This design was run with a modified .lib file in place of the original IHP SG13G2 PDK's. Gate delays, capacitances and power were changed (see the excerpt below), so these are not the results of the original IHP SG13G2. The PDK's .lef, .gds and wire RC files are unchanged.

**src/rtl/minmax_pkg.sv**
```systemverilog
// Shared types and node logic for the pipelined min/max reduction tree.
// Struct widths follow the MM_* localparams; the top-level parameters must match them.
package minmax_pkg;

    localparam int MM_WIDTH       = 8;
    localparam int MM_INDEX_WIDTH = 3;
    localparam int MM_USER_WIDTH  = 4;
    localparam int LEAVES         = 1 << MM_INDEX_WIDTH;

    typedef struct packed {
        logic [MM_WIDTH-1:0]       value;
        logic [MM_INDEX_WIDTH-1:0] index;
        logic                      mask;
    } node_t;

    typedef struct packed {
        logic                     tc;
        logic                     max;
        logic [MM_USER_WIDTH-1:0] user;
    } ctrl_t;

    // Flipping the MSB maps two's-complement order onto unsigned order; it is its own inverse.
    function automatic logic [MM_WIDTH-1:0] bias_msb(input logic [MM_WIDTH-1:0] v, input logic tc);
        logic [MM_WIDTH-1:0] m;
        m = '0;
        m[MM_WIDTH-1] = tc;
        return v ^ m;
    endfunction

    // The higher-index node must win strictly, so ties always resolve to the lower index.
    function automatic node_t node_pick(input node_t lo, input node_t hi, input logic max);
        logic hi_wins;
        if (lo.mask && hi.mask) begin
            hi_wins = max ? (hi.value > lo.value) : (hi.value < lo.value);
        end else begin
            hi_wins = hi.mask && !lo.mask;
        end
        return hi_wins ? hi : lo;
    endfunction

endpackage

```
**src/rtl/minmax_stage.sv**
```systemverilog
// One tree level: pairwise compare nodes feeding this level's pipeline register.
// Optional MINMAX_USER_EN adds a registered sideband tag.
module minmax_stage
    import minmax_pkg::*;
#(
    parameter int LEVEL = 0
) (
    input  logic                                  clk,
    input  logic                                  rst,
    input  logic                                  adv_i,
    input  logic                                  vld_i,
    input  ctrl_t                                 ctrl_i,
    input  node_t [(LEAVES >> LEVEL)-1:0]         nodes_i,
    output logic                                  vld_o,
    output ctrl_t                                 ctrl_o,
    output node_t [(LEAVES >> (LEVEL + 1))-1:0]   nodes_o
);

    localparam int N_OUT = LEAVES >> (LEVEL + 1);

    node_t [N_OUT-1:0]        nodes_d;
    node_t [N_OUT-1:0]        nodes_q;
    logic                     vld_q;
    logic                     tc_q;
    logic                     max_q;
    logic [MM_USER_WIDTH-1:0] user_q;

    always_comb begin
        nodes_d = '0;
        for (int n = 0; n < N_OUT; n++) begin
            nodes_d[n] = node_pick(nodes_i[2*n], nodes_i[2*n+1], ctrl_i.max);
        end
    end

    // Only the valid bit is reset; payload is qualified by it downstream.
    always_ff @(posedge clk) begin
        if (rst) begin
            vld_q <= 1'b0;
        end else if (adv_i) begin
            vld_q <= vld_i;
        end
    end

    always_ff @(posedge clk) begin
        if (adv_i) begin
            nodes_q <= nodes_d;
            tc_q    <= ctrl_i.tc;
            max_q   <= ctrl_i.max;
        end
    end

`ifdef MINMAX_USER_EN
    always_ff @(posedge clk) begin
        if (adv_i) begin
            user_q <= ctrl_i.user;
        end
    end
`else
    logic unused_user;
    assign unused_user = ^ctrl_i.user;
    assign user_q      = '0;
`endif

    assign vld_o   = vld_q;
    assign ctrl_o  = '{tc: tc_q, max: max_q, user: user_q};
    assign nodes_o = nodes_q;

endmodule

```
**src/rtl/minmax_pipe.sv**
```systemverilog
// Pipelined, flow-controlled min/max reduction with index, mask and signed/unsigned select.
// Define MINMAX_USER_EN to carry in_user through the pipe to out_user.
module minmax_pipe
    import minmax_pkg::*;
#(
    parameter int WIDTH       = MM_WIDTH,
    parameter int NUM_INPUTS  = 8,
    parameter int INDEX_WIDTH = MM_INDEX_WIDTH,
    parameter int USER_WIDTH  = MM_USER_WIDTH
) (
    input  logic                        clk,
    input  logic                        rst,
    input  logic                        in_valid,
    output logic                        in_ready,
    input  logic [NUM_INPUTS*WIDTH-1:0] in_data,
    input  logic [NUM_INPUTS-1:0]       in_mask,
    input  logic                        in_tc,
    input  logic                        in_max,
    input  logic [USER_WIDTH-1:0]       in_user,
    output logic                        out_valid,
    input  logic                        out_ready,
    output logic [WIDTH-1:0]            out_value,
    output logic [INDEX_WIDTH-1:0]      out_index,
    output logic                        out_none,
    output logic [USER_WIDTH-1:0]       out_user
);

    node_t [LEAVES-1:0] leaf;
    ctrl_t              ctrl_in;
    logic               advance;
    logic               vld_root;
    ctrl_t              ctrl_root;
    node_t              root;
    logic               show;

    // Slots beyond NUM_INPUTS are masked zero padding and can never win.
    for (genvar n = 0; n < LEAVES; n++) begin : g_leaf
        if (n < NUM_INPUTS) begin : g_real
            assign leaf[n] = '{value: bias_msb(in_data[n*WIDTH +: WIDTH], in_tc),
                               index: MM_INDEX_WIDTH'(n),
                               mask:  in_mask[n]};
        end else begin : g_pad
            assign leaf[n] = '0;
        end
    end

`ifdef MINMAX_USER_EN
    assign ctrl_in = '{tc: in_tc, max: in_max, user: in_user};
`else
    logic unused_in_user;
    assign unused_in_user = ^in_user;
    assign ctrl_in        = '{tc: in_tc, max: in_max, user: '0};
`endif

    for (genvar k = 0; k < INDEX_WIDTH; k++) begin : g_lvl
        localparam int N_OUT = LEAVES >> (k + 1);
        node_t [N_OUT-1:0] nodes;
        ctrl_t             ctrl;
        logic              vld;
        if (k == 0) begin : g_first
            minmax_stage #(.LEVEL(0)) u_stage (
                .clk     (clk),
                .rst     (rst),
                .adv_i   (advance),
                .vld_i   (in_valid),
                .ctrl_i  (ctrl_in),
                .nodes_i (leaf),
                .vld_o   (vld),
                .ctrl_o  (ctrl),
                .nodes_o (nodes)
            );
        end else begin : g_next
            minmax_stage #(.LEVEL(k)) u_stage (
                .clk     (clk),
                .rst     (rst),
                .adv_i   (advance),
                .vld_i   (g_lvl[k-1].vld),
                .ctrl_i  (g_lvl[k-1].ctrl),
                .nodes_i (g_lvl[k-1].nodes),
                .vld_o   (vld),
                .ctrl_o  (ctrl),
                .nodes_o (nodes)
            );
        end
    end

    assign vld_root  = g_lvl[INDEX_WIDTH-1].vld;
    assign ctrl_root = g_lvl[INDEX_WIDTH-1].ctrl;
    assign root      = g_lvl[INDEX_WIDTH-1].nodes[0];

    // Whole-pipe stall: every stage moves together, bubbles included.
    assign advance  = out_ready || !vld_root;
    assign in_ready = advance && !rst;

    assign out_valid = vld_root && !rst;
    assign show      = out_valid && root.mask;
    assign out_value = show ? bias_msb(root.value, ctrl_root.tc) : '0;
    assign out_index = show ? root.index : '0;
    assign out_none  = out_valid && !root.mask;
    assign out_user  = out_valid ? ctrl_root.user : '0;

endmodule

```
**config.mk**
```make
export PLATFORM = ihp-sg13g2
export DESIGN_NAME = minmax_pipe
export DESIGN_NICKNAME = d
export VERILOG_FILES = /design/src/rtl/minmax_pkg.sv /design/src/rtl/minmax_stage.sv /design/src/rtl/minmax_pipe.sv
export SDC_FILE = /design/constraint.sdc
export NUM_CORES = 1
export LEC_CHECK = 0
export ABC_AREA = 1
export BUFFER_PORTS_ARGS = -buffer_cell sg13g2_buf_2
export CAP_MARGIN = 20
export CORE_UTILIZATION = 52
export CTS_CLUSTER_DIAMETER = 100
export DETAILED_ROUTE_END_ITERATION = 8
export GPL_ROUTABILITY_DRIVEN = 1
export HOLD_SLACK_MARGIN = 0.05
export LIB_FILES = /design/modified/sg13g2_stdcell_typ_1p20V_25C.lib
export PLACE_DENSITY = 0.78
export SLEW_MARGIN = 15
export SYNTH_ARGS = -nofsm -noshare
export SYNTH_HDL_FRONTEND = slang
export SYNTH_SLANG_ARGS = --single-unit
```
**constraint.sdc**
```tcl
create_clock -name clk -period 1.9 [get_ports clk]
set_input_delay 0.19 -clock clk [delete_from_list [all_inputs] [get_ports clk]]
set_output_delay 0.19 -clock clk [all_outputs]
set_load 0.005 [all_outputs]
```
**ihp-sg13g2_excerpts/config.mk**
```make
# Some lines of ihp-sg13g2/config.mk
# A value set with ?= is a default, which the design's own settings replace.
export DONT_USE_CELLS += \
sg13g2_lgcp_1 \
sg13g2_sighold \
sg13g2_slgcp_1 \
sg13g2_dfrbp_2
export IO_PLACER_V ?= Metal2
export IO_PLACER_H ?= Metal3
export CORE_MARGIN ?= 17.5
export PLACE_DENSITY ?= 0.65
export MIN_ROUTING_LAYER    ?= Metal2
export MAX_ROUTING_LAYER    ?= Metal5
```
**ihp-sg13g2_excerpts/tech.lef**
```lef
# Some lines of ihp-sg13g2/lef/sg13g2_tech.lef
LAYER Metal2
  TYPE ROUTING ;
  DIRECTION VERTICAL ;
  PITCH 0.48 ;
  WIDTH 0.20 ;
END Metal2
LAYER Metal3
  TYPE ROUTING ;
  DIRECTION HORIZONTAL ;
  PITCH 0.42 ;
  WIDTH 0.20 ;
END Metal3
LAYER Metal4
  TYPE ROUTING ;
  DIRECTION VERTICAL ;
  PITCH 0.48 ;
  WIDTH 0.20 ;
END Metal4
LAYER Metal5
  TYPE ROUTING ;
  DIRECTION HORIZONTAL ;
  PITCH 0.42 ;
  WIDTH 0.20 ;
END Metal5
# Some lines of ihp-sg13g2/lef/sg13g2_stdcell.lef
SITE CoreSite
  CLASS CORE ;
  SIZE 0.48 BY 3.78 ;
END CoreSite
```
**ihp-sg13g2_excerpts/setRC.tcl**
```tcl
# Some lines of ihp-sg13g2/setRC.tcl
# Resistance in kohm and capacitance in pF, per um of wire. Final timing uses extracted values instead.
set_layer_rc -layer Metal2 -resistance 2.53519E-03 -capacitance 1.69121E-04
set_layer_rc -layer Metal3 -resistance 1.54329E-03 -capacitance 1.82832E-04
set_layer_rc -layer Metal4 -resistance 6.31424E-04 -capacitance 1.66454E-04
set_layer_rc -layer Metal5 -resistance 6.84051E-04 -capacitance 8.57431E-05
set_wire_rc -signal -resistance 2.07259E-03 -capacitance 1.73072E-04
set_wire_rc -clock -resistance 2.48603E-03 -capacitance 1.44812E-04
```
**ihp-sg13g2_excerpts/modified/cells.lib**
```liberty
/* Modified .lib (not the original IHP SG13G2 values) */
/* Excerpt of the modified library that the flow read. It holds, for a selection of cell families,
   the type with the most total area after synthesis (run 1). Some cells of the worst setup path
   after synthesis (run 1) are included. Delay tables are given for some arcs of that path, cut to
   the rows and columns near its slews and loads. Further tables are examples, with their first few
   index points only. Everything else is left out. */
/* /design/modified/sg13g2_stdcell_typ_1p20V_25C.lib (modified) */
library (sg13g2_stdcell_typ_1p20V_25C) {
  delay_model : table_lookup;
  capacitive_load_unit (1,pf);
  leakage_power_unit : "1pW";
  time_unit : "1ns";
  voltage_unit : "1V";
  input_threshold_pct_fall : 50;
  input_threshold_pct_rise : 50;
  nom_voltage : 1.2;
  output_threshold_pct_fall : 50;
  output_threshold_pct_rise : 50;
  slew_lower_threshold_pct_fall : 20;
  slew_lower_threshold_pct_rise : 20;
  slew_upper_threshold_pct_fall : 80;
  slew_upper_threshold_pct_rise : 80;
  power_lut_template (POWER_7x7ds1) {
    variable_1 : input_transition_time;
    variable_2 : total_output_net_capacitance;
  }
  lu_table_template (TIMING_DELAY_7x7ds1) {
    variable_1 : input_net_transition;
    variable_2 : total_output_net_capacitance;
  }
  power_lut_template (passive_POWER_7x1ds1) {
    variable_1 : input_transition_time;
  }
  cell (sg13g2_a21oi_1) {
    area : 9.072;
    cell_leakage_power : 131.649;
    pin (Y) {
      direction : "output";
      function : "!((A1*A2)+B1)";
      timing () {
        related_pin : "A1";
        timing_sense : negative_unate;
        timing_type : combinational;
        cell_rise (TIMING_DELAY_7x7ds1) {
          index_1 ("0.0186, 0.0966, 0.174");
          index_2 ("0.001, 0.0234");
          values ( \
            "0.0713035, 0.271629", \
            "0.110425, 0.320966", \
            "0.13184, 0.362447" \
          );
        }
      }
    }
    pin (A1) {
      direction : "input";
      capacitance : 0.00403865;
      rise_capacitance : 0.00400113;
      fall_capacitance : 0.00407617;
    }
    pin (A2) {
      direction : "input";
      capacitance : 0.00408632;
      rise_capacitance : 0.0041484;
      fall_capacitance : 0.00402423;
    }
    pin (B1) {
      direction : "input";
      capacitance : 0.00385691;
      rise_capacitance : 0.00395139;
      fall_capacitance : 0.00376244;
    }
  }
  cell (sg13g2_and2_1) {
    area : 9.072;
    cell_leakage_power : 145.867;
    pin (X) {
      direction : "output";
      function : "(A*B)";
      timing () {
        related_pin : "A";
        timing_sense : positive_unate;
        timing_type : combinational;
        cell_rise (TIMING_DELAY_7x7ds1) {
          index_1 ("0.0186, 0.0966");
          index_2 ("0.001, 0.0234");
          values ( \
            "0.0702754, 0.143187", \
            "0.104396, 0.17834" \
          );
        }
      }
    }
    pin (A) {
      direction : "input";
      capacitance : 0.00279682;
      rise_capacitance : 0.00279881;
      fall_capacitance : 0.00279481;
    }
    pin (B) {
      direction : "input";
      capacitance : 0.00278973;
      rise_capacitance : 0.00284845;
      fall_capacitance : 0.00273101;
    }
  }
  cell (sg13g2_buf_1) {
    area : 7.2576;
    cell_leakage_power : 69.4997;
    pin (X) {
      direction : "output";
      function : "A";
    }
    pin (A) {
      direction : "input";
      capacitance : 0.00276134;
      rise_capacitance : 0.00279713;
      fall_capacitance : 0.00272554;
    }
  }
  cell (sg13g2_buf_4) {
    area : 14.5152;
    pin (X) {
      direction : "output";
      function : "A";
      timing () {
        related_pin : "A";
        timing_sense : positive_unate;
        timing_type : combinational;
        cell_rise (TIMING_DELAY_7x7ds1) {
          index_1 ("0.0186, 0.0966");
          index_2 ("0.001, 0.0936, 0.156");
          values ( \
            "0.0871611, 0.180161, 0.234308", \
            "0.138451, 0.232905, 0.286771" \
          );
        }
      }
    }
    pin (A) {
      direction : "input";
      capacitance : 0.00451662;
      rise_capacitance : 0.00470822;
      fall_capacitance : 0.00432503;
    }
  }
  cell (sg13g2_dfrbpq_1) {
    area : 48.9888;
    cell_leakage_power : 566.673;
    pin (Q) {
      direction : "output";
      function : "IQ";
      timing () {
        related_pin : "CLK";
        timing_sense : non_unate;
        timing_type : rising_edge;
        cell_fall (TIMING_DELAY_7x7ds1) {
          index_1 ("0.0186, 0.0966");
          index_2 ("0.001, 0.0234");
          values ( \
            "0.174342, 0.236303", \
            "0.21684, 0.278944" \
          );
        }
      }
    }
    pin (CLK) {
      direction : "input";
      capacitance : 0.00409913;
      rise_capacitance : 0.00439464;
      fall_capacitance : 0.00375436;
      internal_power () {
        rise_power (passive_POWER_7x1ds1) {
          index_1 ("0.0186, 0.0966");
          values ( \
            "0.0102735, 0.00991427" \
          );
        }
      }
    }
    pin (D) {
      direction : "input";
      capacitance : 0.00210104;
      rise_capacitance : 0.0020861;
      fall_capacitance : 0.00211599;
    }
    pin (RESET_B) {
      direction : "input";
      capacitance : 0.00752826;
      rise_capacitance : 0.00754295;
      fall_capacitance : 0.007516;
    }
    ff (IQ,IQN) {
      clear : "RESET_B'";
      clocked_on : "CLK";
      next_state : "D";
    }
  }
  cell (sg13g2_inv_1) {
    area : 5.4432;
    cell_leakage_power : 39.062;
    pin (Y) {
      direction : "output";
      function : "!(A)";
    }
    pin (A) {
      direction : "input";
      capacitance : 0.00298215;
      rise_capacitance : 0.00303597;
      fall_capacitance : 0.00292834;
    }
  }
  cell (sg13g2_inv_8) {
    area : 18.144;
    pin (Y) {
      direction : "output";
      function : "!(A)";
      timing () {
        related_pin : "A";
        timing_sense : negative_unate;
        timing_type : combinational;
        cell_fall (TIMING_DELAY_7x7ds1) {
          index_1 ("0.0966, 0.174");
          index_2 ("0.001, 0.1872");
          values ( \
            "0.0466272, 0.176829", \
            "0.0580796, 0.227748" \
          );
        }
      }
    }
    pin (A) {
      direction : "input";
      capacitance : 0.0233487;
      rise_capacitance : 0.0237662;
      fall_capacitance : 0.0229313;
    }
  }
  cell (sg13g2_mux2_1) {
    area : 18.144;
    cell_leakage_power : 285.753;
    pin (X) {
      direction : "output";
      function : "(!S*A0)+(S*A1)";
      timing () {
        related_pin : "A0";
        timing_sense : positive_unate;
        timing_type : combinational;
        cell_rise (TIMING_DELAY_7x7ds1) {
          index_1 ("0.0186, 0.0966, 0.174");
          index_2 ("0.001, 0.0234, 0.039");
          values ( \
            "0.108867, 0.206182, 0.267351", \
            "0.157805, 0.255578, 0.31688", \
            "0.191107, 0.290111, 0.35161" \
          );
        }
      }
    }
    pin (A0) {
      direction : "input";
      capacitance : 0.00369813;
      rise_capacitance : 0.0037546;
      fall_capacitance : 0.00364165;
    }
    pin (A1) {
      direction : "input";
      capacitance : 0.00383653;
      rise_capacitance : 0.00389278;
      fall_capacitance : 0.00378029;
    }
    pin (S) {
      direction : "input";
      capacitance : 0.00671691;
      rise_capacitance : 0.00677846;
      fall_capacitance : 0.00665536;
    }
  }
  cell (sg13g2_nand2_1) {
    area : 7.2576;
    cell_leakage_power : 55.247;
    pin (Y) {
      direction : "output";
      function : "!(A*B)";
      timing () {
        related_pin : "A";
        timing_sense : negative_unate;
        timing_type : combinational;
        cell_rise (TIMING_DELAY_7x7ds1) {
          index_1 ("0.0186, 0.0966");
          index_2 ("0.001, 0.0234");
          values ( \
            "0.0361216, 0.138108", \
            "0.0694919, 0.205926" \
          );
        }
      }
    }
    pin (A) {
      direction : "input";
      capacitance : 0.00401144;
      rise_capacitance : 0.00406942;
      fall_capacitance : 0.00395347;
    }
    pin (B) {
      direction : "input";
      capacitance : 0.00413959;
      rise_capacitance : 0.00430348;
      fall_capacitance : 0.00397568;
    }
  }
  cell (sg13g2_nor2_1) {
    area : 7.2576;
    cell_leakage_power : 90.3866;
    pin (Y) {
      direction : "output";
      function : "!(A+B)";
      internal_power () {
        related_pin : "B";
        rise_power (POWER_7x7ds1) {
          index_1 ("0.0186, 0.0966");
          index_2 ("0.001, 0.0234");
          values ( \
            "0.00191086, 0.00226826", \
            "0.0018395, 0.00205158" \
          );
        }
      }
    }
    pin (A) {
      direction : "input";
      capacitance : 0.00340556;
      rise_capacitance : 0.00337364;
      fall_capacitance : 0.00343748;
    }
    pin (B) {
      direction : "input";
      capacitance : 0.00326935;
      rise_capacitance : 0.0033519;
      fall_capacitance : 0.00318678;
    }
  }
  cell (sg13g2_nor4_1) {
    area : 10.8864;
    pin (Y) {
      direction : "output";
      function : "!(A+B+C+D)";
      timing () {
        related_pin : "B";
        timing_sense : negative_unate;
        timing_type : combinational;
        cell_rise (TIMING_DELAY_7x7ds1) {
          index_1 ("0.0186, 0.0966, 0.174");
          index_2 ("0.001, 0.0234, 0.039");
          values ( \
            "0.156472, 0.532721, 0.791092", \
            "0.191809, 0.569791, 0.829007", \
            "0.215441, 0.599407, 0.859165" \
          );
        }
      }
    }
    pin (A) {
      direction : "input";
      capacitance : 0.00334516;
      rise_capacitance : 0.00330669;
      fall_capacitance : 0.00338362;
    }
    pin (B) {
      direction : "input";
      capacitance : 0.00336336;
      rise_capacitance : 0.00335313;
      fall_capacitance : 0.00337357;
    }
    pin (C) {
      direction : "input";
      capacitance : 0.00332901;
      rise_capacitance : 0.00334451;
      fall_capacitance : 0.0033135;
    }
    pin (D) {
      direction : "input";
      capacitance : 0.0031725;
      rise_capacitance : 0.0032754;
      fall_capacitance : 0.00306962;
    }
  }
  cell (sg13g2_o21ai_1) {
    area : 9.072;
    cell_leakage_power : 126.64;
    pin (Y) {
      direction : "output";
      function : "!((A1+A2)*B1)";
      timing () {
        related_pin : "A1";
        timing_sense : negative_unate;
        timing_type : combinational;
        cell_fall (TIMING_DELAY_7x7ds1) {
          index_1 ("0.0186, 0.0966");
          index_2 ("0.001, 0.0234");
          values ( \
            "0.0472696, 0.144212", \
            "0.0746764, 0.180086" \
          );
        }
      }
      internal_power () {
        related_pin : "B1";
        rise_power (POWER_7x7ds1) {
          index_1 ("0.0186, 0.0966, 0.174");
          index_2 ("0.001, 0.0234");
          values ( \
            "0.00146722, 0.00191215", \
            "0.00133435, 0.00170767", \
            "0.00146281, 0.00158234" \
          );
        }
      }
    }
    pin (A1) {
      direction : "input";
      capacitance : 0.0043493;
      rise_capacitance : 0.00446879;
      fall_capacitance : 0.00422981;
    }
    pin (A2) {
      direction : "input";
      capacitance : 0.00430937;
      rise_capacitance : 0.00455053;
      fall_capacitance : 0.00406822;
    }
    pin (B1) {
      direction : "input";
      capacitance : 0.00414042;
      rise_capacitance : 0.00425651;
      fall_capacitance : 0.00402434;
    }
  }
  cell (sg13g2_or2_1) {
    area : 9.072;
    cell_leakage_power : 98.8097;
    pin (X) {
      direction : "output";
      function : "(A+B)";
      timing () {
        related_pin : "B";
        timing_sense : positive_unate;
        timing_type : combinational;
        cell_fall (TIMING_DELAY_7x7ds1) {
          index_1 ("0.0186, 0.0966");
          index_2 ("0.001, 0.0234, 0.039");
          values ( \
            "0.102359, 0.179446, 0.222115", \
            "0.140393, 0.218509, 0.261564" \
          );
        }
      }
    }
    pin (A) {
      direction : "input";
      capacitance : 0.00372781;
      rise_capacitance : 0.00371354;
      fall_capacitance : 0.00374207;
    }
    pin (B) {
      direction : "input";
      capacitance : 0.00346865;
      rise_capacitance : 0.00354693;
      fall_capacitance : 0.00339036;
    }
  }
  cell (sg13g2_tiehi) {
    area : 7.2576;
    cell_leakage_power : 48.7755;
    pin (L_HI) {
      direction : "output";
      function : "1";
    }
  }
  cell (sg13g2_xnor2_1) {
    area : 14.5152;
    cell_leakage_power : 198.662;
    pin (Y) {
      direction : "output";
      function : "!(A^B)";
      timing () {
        related_pin : "A";
        timing_sense : non_unate;
        timing_type : combinational;
        cell_rise (TIMING_DELAY_7x7ds1) {
          index_1 ("0.0186, 0.0966, 0.174");
          index_2 ("0.001, 0.0234");
          values ( \
            "0.101177, 0.346732", \
            "0.152404, 0.406564", \
            "0.184228, 0.458243" \
          );
        }
      }
    }
    pin (A) {
      direction : "input";
      capacitance : 0.00702724;
      rise_capacitance : 0.00706873;
      fall_capacitance : 0.00698575;
    }
    pin (B) {
      direction : "input";
      capacitance : 0.00636039;
      rise_capacitance : 0.00638701;
      fall_capacitance : 0.00633376;
    }
  }
}
```
(results with the modified .lib)
## The excerpt's cells in the synthesized netlist (run 1)

Instances and area:

| cell type | number | total area (µm²) |
|---|---|---|
| dfrbpq_1 | 82 | 4,017.1 |
| o21ai_1 | 193 | 1,750.9 |
| nor2_1 | 128 | 929.0 |
| nand2_1 | 96 | 696.7 |
| inv_1 | 83 | 451.8 |
| and2_1 | 26 | 235.9 |
| buf_1 | 20 | 145.2 |
| a21oi_1 | 12 | 108.9 |
| buf_4 | 6 | 87.1 |
| xnor2_1 | 6 | 87.1 |
| inv_8 | 3 | 54.4 |
| mux2_1 | 3 | 54.4 |
| nor4_1 | 4 | 43.5 |
| or2_1 | 2 | 18.1 |
| tiehi | 1 | 7.3 |
| types not in the excerpt (20) | 96 | 1,110.1 |
| all cells | 761 | 9,797.5 |

## Cell delays on the worst setup path before layout (run 1)

OpenSTA, ideal clock, no wires.

| start of the path | value |
|---|---|
| path kind | register to register |
| clock arrival at the launching flip-flop | 0.0000 ns |

Arcs:

| cell type | pins | edges | input slew (ns) | load capacitance (pF) | cell delay (ns) | output arrival (ns) |
|---|---|---|---|---|---|---|
| dfrbpq_1 | CLK -> Q | rise -> fall | 0.0000 | 0.0106 | 0.1907 | 0.1907 |
| inv_1 | A -> Y | fall -> rise | 0.0475 | 0.0077 | 0.0740 | 0.2648 |
| nor2_1 | B -> Y | rise -> fall | 0.0664 | 0.0068 | 0.0738 | 0.3386 |
| nor4_1 | B -> Y | fall -> rise | 0.0600 | 0.0043 | 0.2300 | 0.5686 |
| o21ai_1 | B1 -> Y | rise -> fall | 0.1912 | 0.0066 | 0.1009 | 0.6695 |
| or2_1 | B -> X | fall -> fall | 0.0801 | 0.0081 | 0.1572 | 0.8266 |
| o21ai_1 | A2 -> Y | fall -> rise | 0.0520 | 0.0071 | 0.1173 | 0.9439 |
| nor2b_1 | B_N -> Y | rise -> rise | 0.1119 | 0.0034 | 0.1743 | 1.1182 |
| nor2_1 | A -> Y | rise -> fall | 0.0748 | 0.0032 | 0.0712 | 1.1895 |
| nor2_1 | B -> Y | fall -> rise | 0.0450 | 0.0047 | 0.0928 | 1.2823 |
| buf_4 | A -> X | rise -> rise | 0.0874 | 0.0647 | 0.1973 | 1.4796 |
| inv_8 | A -> Y | rise -> fall | 0.0994 | 0.0328 | 0.0695 | 1.5490 |
| nor2_1 | B -> Y | fall -> rise | 0.0478 | 0.0045 | 0.0920 | 1.6410 |
| o21ai_1 | A1 -> Y | rise -> fall | 0.0855 | 0.0021 | 0.0760 | 1.7170 |

| at the end point | value |
|---|---|
| arrival | 1.7170 ns |
| data required time | 1.7585 ns |
| slack | 0.0415 ns |

(results with the modified .lib)
==> results of run 1 <==
[metrics by stage]
stage	total power, mW	std cells	TNS [ns]	util	cell area (µm²)
floorplan	3.57	845	0	-	10400
global placement	4.11	1092	-13.46	0.681	12300
detailed placement	4.16	1092	-17.78	0.681	12300
CTS	6.14	1184	-2.91	0.778	14100
global route	6.56	1185	-10.19	0.789	14300
finish	6.28	1185	-4.71	0.789	14300
[final cells by class]
class / instances / area, µm² / area share
multi-input cells: 553 / 5110 / 0.357
flip-flops and latches: 82 / 4040 / 0.283
repair buffers: 343 / 3350 / 0.234
tie cells: 86 / 624 / 0.0437
clock buffers: 31 / 595 / 0.0417
inverters: 90 / 577 / 0.0404
[sequential cells by signal, summed over array words and instances, names as in the netlist]
register and count:
g_lvl.g_first.u_stage.max_q 1, g_lvl.g_next.u_stage.max_q 1, g_lvl.g_first.u_stage.nodes_o 40, g_lvl.g_next.u_stage.tc_q 2, g_lvl.g_next.u_stage.vld_o 2, g_lvl.g_first.u_stage.vld_o 1
g_lvl.g_next.u_stage.nodes_o 34, g_lvl.g_first.u_stage.tc_q 1
[synthesized netlist by cell type, types with 7 or more instances]
cell type  instances  share of area
nand2_1           96          0.071
buf_1             20          0.015
nor3_1            11          0.010
inv_1             83          0.046
nor2b_1           21          0.019
nand2b_1           8         0.0074
nand3_1            8         0.0074
a22oi_1            7         0.0078
nor2_1           128          0.095
a21oi_1           12          0.011
dfrbpq_1          82           0.41
and2_1            26          0.024
o21ai_1          193           0.18
[power breakdown]
| part | switching [mW] | internal, mW |
|---|---|---|
| Clock | 0.593 | 1.17 |
| Sequential | 0.185 | 2.55 |
| Combinational | 0.919 | 0.868 |
[worst paths after layout]
kind | startpoint | endpoint | depth (start not counted)
worst max-delay path | g_lvl[1].g_next.u_stage.nodes_o[5]$_DFFE_PP_ | g_lvl[2].g_next.u_stage.nodes_o[3]$_DFFE_PP_ | 13
worst min-delay path | in_data[18] | g_lvl[0].g_first.u_stage.nodes_o[18]$_DFFE_PP_ | 4
worst max register to register | g_lvl[1].g_next.u_stage.nodes_o[5]$_DFFE_PP_ | g_lvl[2].g_next.u_stage.nodes_o[3]$_DFFE_PP_ | 13
worst min register to register | g_lvl[2].g_next.u_stage.nodes_o[7]$_DFFE_PP_ | g_lvl[2].g_next.u_stage.nodes_o[7]$_DFFE_PP_ | 2
[repair_timing]
item,4_1_cts,5_1_grt
setup buffers,8,21
resized for setup,53,84
endpoints found under the setup margin,39,75
pin swaps,34,78
hold buffers,54,1
gates cloned,0,0
hold endpoints to repair,34,1
[cell families after synthesis]
kind of cell	after synthesis	share of synthesized area
xor gates and xnor gates	11	0.0163
and+or+nand+nor	321	0.262
other	2	0.00148
DFF	82	0.410
buffers and inverters	124	0.0987
muxes	4	0.00759
AOI/OAI and AO/OA	217	0.204
[critical path, cell delays in order (launching register included)]
cell	delay [ns]
dfrbpq_2	0.24
nand2b_1	0.20
nand3_1	0.18
nand2_1	0.17
a21oi_2	0.13
o21ai_1	0.09
buf_1	0.12
o21ai_1	0.14
nor2_2	0.10
nor2_2	0.15
inv_2	0.10
buf_2	0.14
buf_1	0.09
o21ai_1	0.08
[routing by layer]
layer	part of all wire	wire length (µm)	global-route usage
Metal4	0.071	1720	0.00291
Metal2	0.53	12800	0.286
Metal3	0.40	9610	0.161
Metal5	0.00087	21	0
==> results.py, run 1 <==
metrics = {
    "route": {
        "wl_per_cell_um": 20.4,
        "first_pass_iters": 4,
        "vias": 6209,
        "drc": 0,
        "dr.first_iter.drc_count": 363,
        "ant_nets": 0,
        "wl_um": 24200,
        "viasPerCell": 5.24,
    },
    "clock_tree": {
        "cts_max_level": 4,
        "root_buffer": "buf_4",
        "max-clock-path-buffers": 2,
        "clock_sinks": 82,
        "cts_buffers": 17,
        "clk_pin_slew_worst_paths_ns": 0.05,
        "cts_tree": "done",
        "clock_latency_ns": 0.47,
    },
    "logic_synthesis": {
        "ys_types": 35,
        "seq_area_frac_synth": 0.410,
        "synth_cells": 761,
        "synth_area_per_cell_um2": 12.9,
        "ys_warn_count": 1,
        "ys_seq_elements": 82,
        "synth-main-ff-cell": "dfrbpq_1",
        "syn_area_mm2": 0.00980,
    },
    "finish": {
        "drive_gt1_frac": 0.216,
        "diodes": 0,
        "fillers": 750,
        "layout.nets": 1255,
        "final_cell_mix": "o21ai_1, buf_1, nand2_1, buf_2, tiehi",
        "final_common_cell": "o21ai_1",
        "syn2layout_area_growth_pct": 45.8,
    },
    "timing": {
        "finalClockSkew_ns": 0.00479,
        "hold_slack_ns": 0.0803,
        "min_period_ns": 2.09,
        "rsz0062_at_grt": "true",
        "drv_slew": 0,
        "slew_headroom": 0.854,
        "finalHoldViolations": 0,
        "setup_viol": 31,
        "tightestPinTransition_ns": 0.367,
        "fin_crit_sh": 1.10,
        "fmaxAchievable_mhz": 478,
        "setup_ws_ns": -0.192,
        "drv_fanout": 1,
    },
    "die": {
        "row_count": 35,
        "dieWidth_um": 172,
        "num_io_pins": 100,
        "die_y_um": 172,
        "dieArea_mm2": 0.0297,
        "nWellTaps": 0,
        "start_util": 0.541,
        "coreArea_mm2": 0.0181,
    },
    "worst_setup_path": {
        "worstPathRequired_ns": 2.22,
        "worst_setup_path_start_kind": "register",
        "r2r_slack_ns": -0.19,
        "endpoint_kind": "register",
        "critical_path_class": "reg -> reg",
        "critical_path_arrival_ns": 2.41,
        "cp_max_fo": 3,
    },
    "run_status": {
        "violations": "max-fanout violations, negative setup slack",
        "status": "finished with violations",
    },
    "global_route": {
        "grt_pass1_vias": 6038,
        "grt_start_max_net_pins": 17,
        "grt_antenna_before_repair": 0,
        "grt.overflow.total": 0,
        "grt_pass1_wl_um": 37400,
        "track_usage": 0.109,
    },
    "place": {
        "dp_hpwl_um": 16900,
        "place_congestion": 0.529,
        "pre_cts_slack_ns": -0.479,
        "port_buffers": 91,
    },
    "flow_run": {
        "maxCapViolations": 0,
    },
    "hold_path": {
        "hold_class": "in -> reg",
    },
    "pwr": {
        "total_leakage_power_nw": 299,
        "powerDensity_mw_per_mm2": 440,
        "irDropWorstVdd_mv": 9.79,
    },
}
Note: power is estimated with default switching activity, not from simulation.
==> inputs of run 2 (changes only) <==
--- a/config.mk
+++ b/config.mk
@@ -14,7 +14,8 @@
 export GPL_ROUTABILITY_DRIVEN = 1
 export HOLD_SLACK_MARGIN = 0.05
 export LIB_FILES = /design/modified/sg13g2_stdcell_typ_1p20V_25C.lib
-export PLACE_DENSITY = 0.78
+export MAX_ROUTING_LAYER = Metal4
+export PLACE_DENSITY = 0.75
 export SLEW_MARGIN = 15
 export SYNTH_ARGS = -nofsm -noshare
 export SYNTH_HDL_FRONTEND = slang
(results with the modified .lib)
==> run 2 against run 1 <==
The run still ends with max-fanout violations, negative setup slack unresolved; non-clock buffer count stayed put; first-iteration DRC count increased by 46%; worst setup slack got worse by 0.14 ns; critical path type unchanged.
==> results.py, run 2 (same netlist as run 1, synthesis figures left out) <==
metrics = {
    "timing": {
        "setup_ws_ns": -0.327,
        "slew_headroom": 0.853,
        "drv_fanout": 1,
        "hold_slack_ns": 0.0971,
        "fmaxAchievable_mhz": 449,
        "fin_crit_sh": 1.17,
        "finalClockSkew_ns": 0.00485,
        "drv_slew": 0,
        "setup_viol": 31,
        "finalHoldViolations": 0,
        "rsz0062_at_grt": "true",
        "setup_tns_ns": -7.03,
        "tightestPinTransition_ns": 0.370,
        "min_period_ns": 2.23,
    },
    "finish": {
        "final_cell_mix": "o21ai_1, buf_1, buf_2, nor2_1, nand2_1",
        "fin_cells": 1185,
        "multiInputGateArea_mm2": 0.00507,
        "syn2layout_area_growth_pct": 47.6,
        "drive_gt1_frac": 0.229,
        "fillers": 726,
        "diodes": 0,
        "largest_register_ffs": 40,
        "layout.nets": 1255,
        "final_common_cell": "o21ai_1",
        "seq_area_mm2": 0.00405,
    },
    "global_route": {
        "grt_pass1_wl_um": 39200,
        "track_usage": 0.158,
        "grt.overflow.total": 0,
        "grt_antenna_before_repair": 0,
        "grt_start_max_net_pins": 17,
        "grt_pass1_vias": 6371,
    },
    "hold_path": {
        "min_from": "in_data[51]",
        "hold_depth": 4,
        "hold_class": "in -> reg",
        "hold_end": "g_lvl[0].g_first.u_stage.nodes_o[43]$_DFFE_PP_",
    },
    "clock_tree": {
        "max-clock-path-buffers": 2,
        "cts_buffers": 17,
        "root_buffer": "buf_4",
        "clock_sinks": 82,
        "clk_pin_slew_worst_paths_ns": 0.05,
        "clock_latency_ns": 0.47,
        "cts_tree": "done",
        "cts_max_level": 4,
    },
    "worst_setup_path": {
        "endpoint_kind": "register",
        "worst_setup_path_start_kind": "register",
        "critical_path_class": "reg -> reg",
        "worstPathRequired_ns": 2.24,
        "path_cells": "inv_4 -> nor2_2 -> a21oi_2 -> nand3_1 -> nor2b_1 -> nor2_2 -> o21ai_1 -> nor2b_2 -> nor2_2 -> nor2_2 -> buf_8 -> inv_8 -> buf_8 -> nor2_2 -> o21ai_1",
        "worst_path_largest_cell_delay_ns": 0.27,
        "reg2reg_depth": 15,
        "crit_family": "simple AND/OR/NAND/NOR gates",
        "crit_top_cell": "nor2_2",
        "r2r_slack_ns": -0.33,
        "cp_max_fo": 8,
        "cp.buffers_inverters": 4,
        "slowest_stage": "nand3_1",
        "critical_path_arrival_ns": 2.57,
        "reg2reg_to": "g_lvl[1].g_next.u_stage.nodes_o[23]$_DFFE_PP_",
        "reg2reg_from": "g_lvl[0].g_first.u_stage.nodes_o[31]$_DFFE_PP_",
    },
    "die": {
        "row_count": 35,
        "die_y_um": 172,
        "nWellTaps": 0,
        "num_io_pins": 100,
        "start_util": 0.541,
        "coreArea_mm2": 0.0181,
        "dieWidth_um": 172,
        "dieArea_mm2": 0.0297,
    },
    "route": {
        "viasPerCell": 5.40,
        "ant_nets": 0,
        "first_pass_iters": 5,
        "wl_um": 25000,
        "drc": 0,
        "wl_per_cell_um": 21.1,
        "dr.first_iter.drc_count": 530,
        "vias": 6403,
    },
    "place": {
        "dp_hpwl_um": 18100,
        "port_buffers": 91,
        "placed_cells": 1083,
        "place_congestion": 0.679,
    },
    "flow_run": {
        "maxCapViolations": 0,
    },
    "run_status": {
        "status": "finished with violations",
        "violations": "max-fanout violations, negative setup slack",
    },
    "pwr": {
        "irDropWorstVdd_mv": 7.90,
        "total_leakage_power_nw": 299,
        "powerDensity_mw_per_mm2": 446,
    },
}
## run 2: area by class of cell
cell class,instances,share of cell area
multi-input combinational,553,0.350
inverter,90,0.0411
clock buffer,31,0.0411
tie,86,0.0431
timing repair buffer,343,0.245
sequential,82,0.280
## run 2: worst max path at each step
stage                                                         from                                              to  slack, ns  cells past startpoint
floorplan           g_lvl[0].g_first.u_stage.nodes_o[35]$_DFFE_PP_   g_lvl[1].g_next.u_stage.nodes_o[13]$_DFFE_PP_       0.04                     13
global placement                                             in_tc   g_lvl[0].g_first.u_stage.nodes_o[7]$_DFFE_PP_      -0.27                     13
detailed placement                                           in_tc  g_lvl[0].g_first.u_stage.nodes_o[29]$_DFFE_PP_      -0.43                     12
CTS                   g_lvl[1].g_next.u_stage.nodes_o[5]$_DFFE_PP_    g_lvl[2].g_next.u_stage.nodes_o[3]$_DFFE_PP_      -0.19                     12
global route        g_lvl[0].g_first.u_stage.nodes_o[31]$_DFFE_PP_   g_lvl[1].g_next.u_stage.nodes_o[20]$_DFFE_PP_      -0.52                     15
finish              g_lvl[0].g_first.u_stage.nodes_o[31]$_DFFE_PP_   g_lvl[1].g_next.u_stage.nodes_o[23]$_DFFE_PP_      -0.33                     15
## run 2: where the power goes
part	internal [mW]	switching [mW]
Sequential	2.56	0.193
Combinational	0.972	0.968
Clock	1.17	0.602
Total	4.69	1.76
## run 2: worst reg2reg max path, delay by kind of cell (launching register included)
family	cells	stage delay, ns
AO/OA/AOI/OAI	3	0.35
AND/OR/NAND/NOR	8	1.17
flip-flops	1	0.24
buffers and inverters	4	0.35
## run 2: stage by stage
stage	utilization	area, µm²	setup slack [ns]	total power [mW]
finish	0.799	14500	-0.327	6.46
global route	0.799	14500	-0.518	6.74
CTS	0.783	14200	-0.188	6.26
detailed placement	0.675	12200	-0.426	4.17
global placement	0.675	12200	-0.273	4.10
floorplan	-	10400	0.0415	3.57
## run 2: layer usage
metal	track usage	vias up	routed length, µm
Metal1	-	3276	-
Metal2	0.298	2759	13000
Metal5	-	-	0
Metal4	0.00951	0	2130
Metal3	0.166	368	9930
## run 2: timing repair
action | CTS | global route
endpoints found under the hold margin | 32 | 1
setup endpoints to repair | 40 | 78
setup buffers | 10 | 9
hold buffers | 59 | 1
resized for setup | 76 | 63
pin swaps | 36 | 62
==> inputs of run 3 (changes only) <==
--- a/config.mk
+++ b/config.mk
@@ -16,6 +16,7 @@
 export LIB_FILES = /design/modified/sg13g2_stdcell_typ_1p20V_25C.lib
 export MAX_ROUTING_LAYER = Metal4
 export PLACE_DENSITY = 0.75
+export SKIP_LAST_GASP = 1
 export SLEW_MARGIN = 15
 export SYNTH_ARGS = -nofsm -noshare
 export SYNTH_HDL_FRONTEND = slang
(results with the modified .lib)
==> run 3 against run 2 <==
The flow still finishes with violations (max-fanout violations, negative setup slack); clock skew is 0.00055 ns higher; hold slack lost 0.0066 ns; cell area hardly changed; non-clock buffer count stayed put; maximum frequency increased by 0.48%; core utilization hardly changed; clock power about the same; worst setup slack improved by 0.011 ns; die area unchanged; global-route usage unchanged; sequential share of layout area about the same; first-iteration DRC count is 9.6% lower; critical path type unchanged; largest cell class unchanged.
==> results.py, run 3 (same netlist as run 1, synthesis figures left out) <==
metrics = {
    "worst_setup_path": {
        "reg2reg_from": "g_lvl[0].g_first.u_stage.nodes_o[31]$_DFFE_PP_",
        "worstPathRequired_ns": 2.24,
        "reg2reg_to": "g_lvl[1].g_next.u_stage.nodes_o[23]$_DFFE_PP_",
        "worst_path_largest_cell_delay_ns": 0.26,
        "r2r_slack_ns": -0.32,
        "critical_path_class": "reg -> reg",
        "worst_setup_path_start_kind": "register",
        "reg2reg_depth": 15,
        "crit_start": "g_lvl[0].g_first.u_stage.nodes_o[31]$_DFFE_PP_",
        "cp.buffers_inverters": 4,
        "slowest_stage": "nand3_1",
        "path_cells": "inv_4 -> nor2_2 -> a21oi_2 -> nand3_1 -> nor2b_1 -> nor2_2 -> o21ai_1 -> nor2b_2 -> nor2_2 -> nor2_2 -> buf_8 -> inv_8 -> buf_8 -> nor2_2 -> o21ai_1",
        "crit_top_cell": "nor2_2",
        "endpoint_kind": "register",
        "critical_path_arrival_ns": 2.56,
        "cp_max_fo": 8,
        "crit_family": "simple AND/OR/NAND/NOR gates",
    },
    "global_route": {
        "grt_start_max_net_pins": 17,
        "grt_pass1_vias": 6370,
        "grt.overflow.total": 0,
        "grt_pass1_wl_um": 39200,
        "grt_antenna_before_repair": 0,
        "track_usage": 0.158,
    },
    "finish": {
        "largest_register_ffs": 40,
        "syn2layout_area_growth_pct": 47.6,
        "final_core_util": 0.799,
        "drive_gt1_frac": 0.229,
        "final_common_cell": "o21ai_1",
        "layout.nets": 1255,
        "design_area_mm2": 0.0145,
        "fin_cells": 1185,
        "final_cell_mix": "o21ai_1, buf_1, buf_2, nor2_1, nand2_1",
        "diodes": 0,
    },
    "route": {
        "wl_um": 25000,
        "wl_per_cell_um": 21.1,
        "first_pass_iters": 4,
        "dr.first_iter.drc_count": 479,
        "vias": 6411,
        "ant_nets": 0,
        "viasPerCell": 5.41,
        "drc": 0,
    },
    "place": {
        "place_area_mm2": 0.0122,
        "port_buffers": 91,
        "dp_hpwl_um": 18100,
        "place_congestion": 0.679,
        "placed_cells": 1083,
    },
    "timing": {
        "finalClockSkew_ns": 0.00540,
        "drv_fanout": 1,
        "rsz0062_at_grt": "true",
        "tightestPinTransition_ns": 0.370,
        "slew_headroom": 0.853,
        "fmaxAchievable_mhz": 451,
        "finalHoldViolations": 0,
        "drv_slew": 0,
        "setup_ws_ns": -0.316,
        "setup_tns_ns": -6.82,
        "setup_viol": 31,
        "min_period_ns": 2.22,
        "fin_crit_sh": 1.17,
    },
    "die": {
        "dieWidth_um": 172,
        "row_count": 35,
        "coreArea_mm2": 0.0181,
        "nWellTaps": 0,
        "num_io_pins": 100,
        "start_util": 0.541,
        "die_y_um": 172,
        "dieArea_mm2": 0.0297,
    },
    "pwr": {
        "seq_power_share": 0.425,
        "intPower_mw": 4.69,
        "powerDensity_mw_per_mm2": 447,
        "p_comb_frac": 0.300,
        "p_switching_mw": 1.76,
        "irDropWorstVdd_mv": 7.95,
        "pwr-share-clk": 0.274,
        "total_leakage_power_nw": 299,
        "p_sw_frac": 0.273,
    },
    "run_status": {
        "violations": "max-fanout violations, negative setup slack",
        "status": "finished with violations",
    },
    "hold_path": {
        "hold_class": "in -> reg",
        "hold_end": "g_lvl[0].g_first.u_stage.nodes_o[43]$_DFFE_PP_",
        "min_from": "in_data[51]",
        "hold_depth": 4,
    },
    "clock_tree": {
        "clock_sinks": 82,
        "max-clock-path-buffers": 2,
        "cts_max_level": 4,
        "cts_buffers": 17,
        "root_buffer": "buf_4",
        "clk_pin_slew_worst_paths_ns": 0.05,
        "clock_latency_ns": 0.48,
        "cts_tree": "done",
    },
    "flow_run": {
        "maxCapViolations": 0,
    },
}
[run 3: cell count changes in the layout (fill, tap and decap cells not counted)]
cell   previous run  this run
inv_2            19        20
inv_4             6         5
[run 3: worst max-delay path by stage]
stage	cells after the start	to	slack (ns)
2_1_floorplan	13	g_lvl[1].g_next.u_stage.nodes_o[13]$_DFFE_PP_	0.04
4_1_cts	12	g_lvl[2].g_next.u_stage.nodes_o[3]$_DFFE_PP_	-0.19
5_1_grt	15	g_lvl[1].g_next.u_stage.nodes_o[20]$_DFFE_PP_	-0.52
3_5_place_dp	12	g_lvl[0].g_first.u_stage.nodes_o[29]$_DFFE_PP_	-0.43
6_report	15	g_lvl[1].g_next.u_stage.nodes_o[23]$_DFFE_PP_	-0.32
3_3_place_gp	13	g_lvl[0].g_first.u_stage.nodes_o[7]$_DFFE_PP_	-0.27
[run 3: stage by stage]
stage	setup WS, ns	hold WS [ns]	power (mW)
6_report	-0.316	0.0905	6.46
2_1_floorplan	0.0415	0.261	3.57
3_3_place_gp	-0.273	0.353	4.10
5_1_grt	-0.518	0.0555	6.74
4_1_cts	-0.188	0.0522	6.26
3_5_place_dp	-0.426	0.356	4.17
[run 3: final cells by class]
cell class                 instances  area [µm²]
multi-input combinational        553        5070
inverter                          90         591
sequential                        82        4050
fill                             726        3640
timing repair buffer             343        3540
clock buffer                      31         595
tie                               86         624
[run 3: what timing repair did]
action | in CTS | in global routing
hold buffers | 59 | 1
resized for setup | 76 | 62
setup buffers | 10 | 9
hold endpoints to repair | 32 | 1
pin swaps | 35 | 61
gates cloned | 0 | 0
setup endpoints to repair | 40 | 78
[run 3: power groups by stage]
stage	Sequential [mW]	Clock (mW)	Combinational, mW
after floorplan	2.71	0	0.856
after global placement	2.73	0	1.37
after detailed placement	2.74	0	1.43
after CTS	2.74	1.79	1.73
after global routing	2.78	1.87	2.09
final	2.75	1.77	1.94
[run 3: per-layer routing]
metal	track usage	wire, µm	up-vias
Metal5	-	0	-
Metal4	0.00951	2040	0
Metal3	0.166	9960	361
Metal2	0.298	13000	2770
Metal1	-	-	3280
[run 3: worst min-delay path: cells and delay by family]
kind | cells | cell delay [ns]
buffers and inverters | 2 | 0.17
AOI/OAI and AO/OA | 2 | 0.17
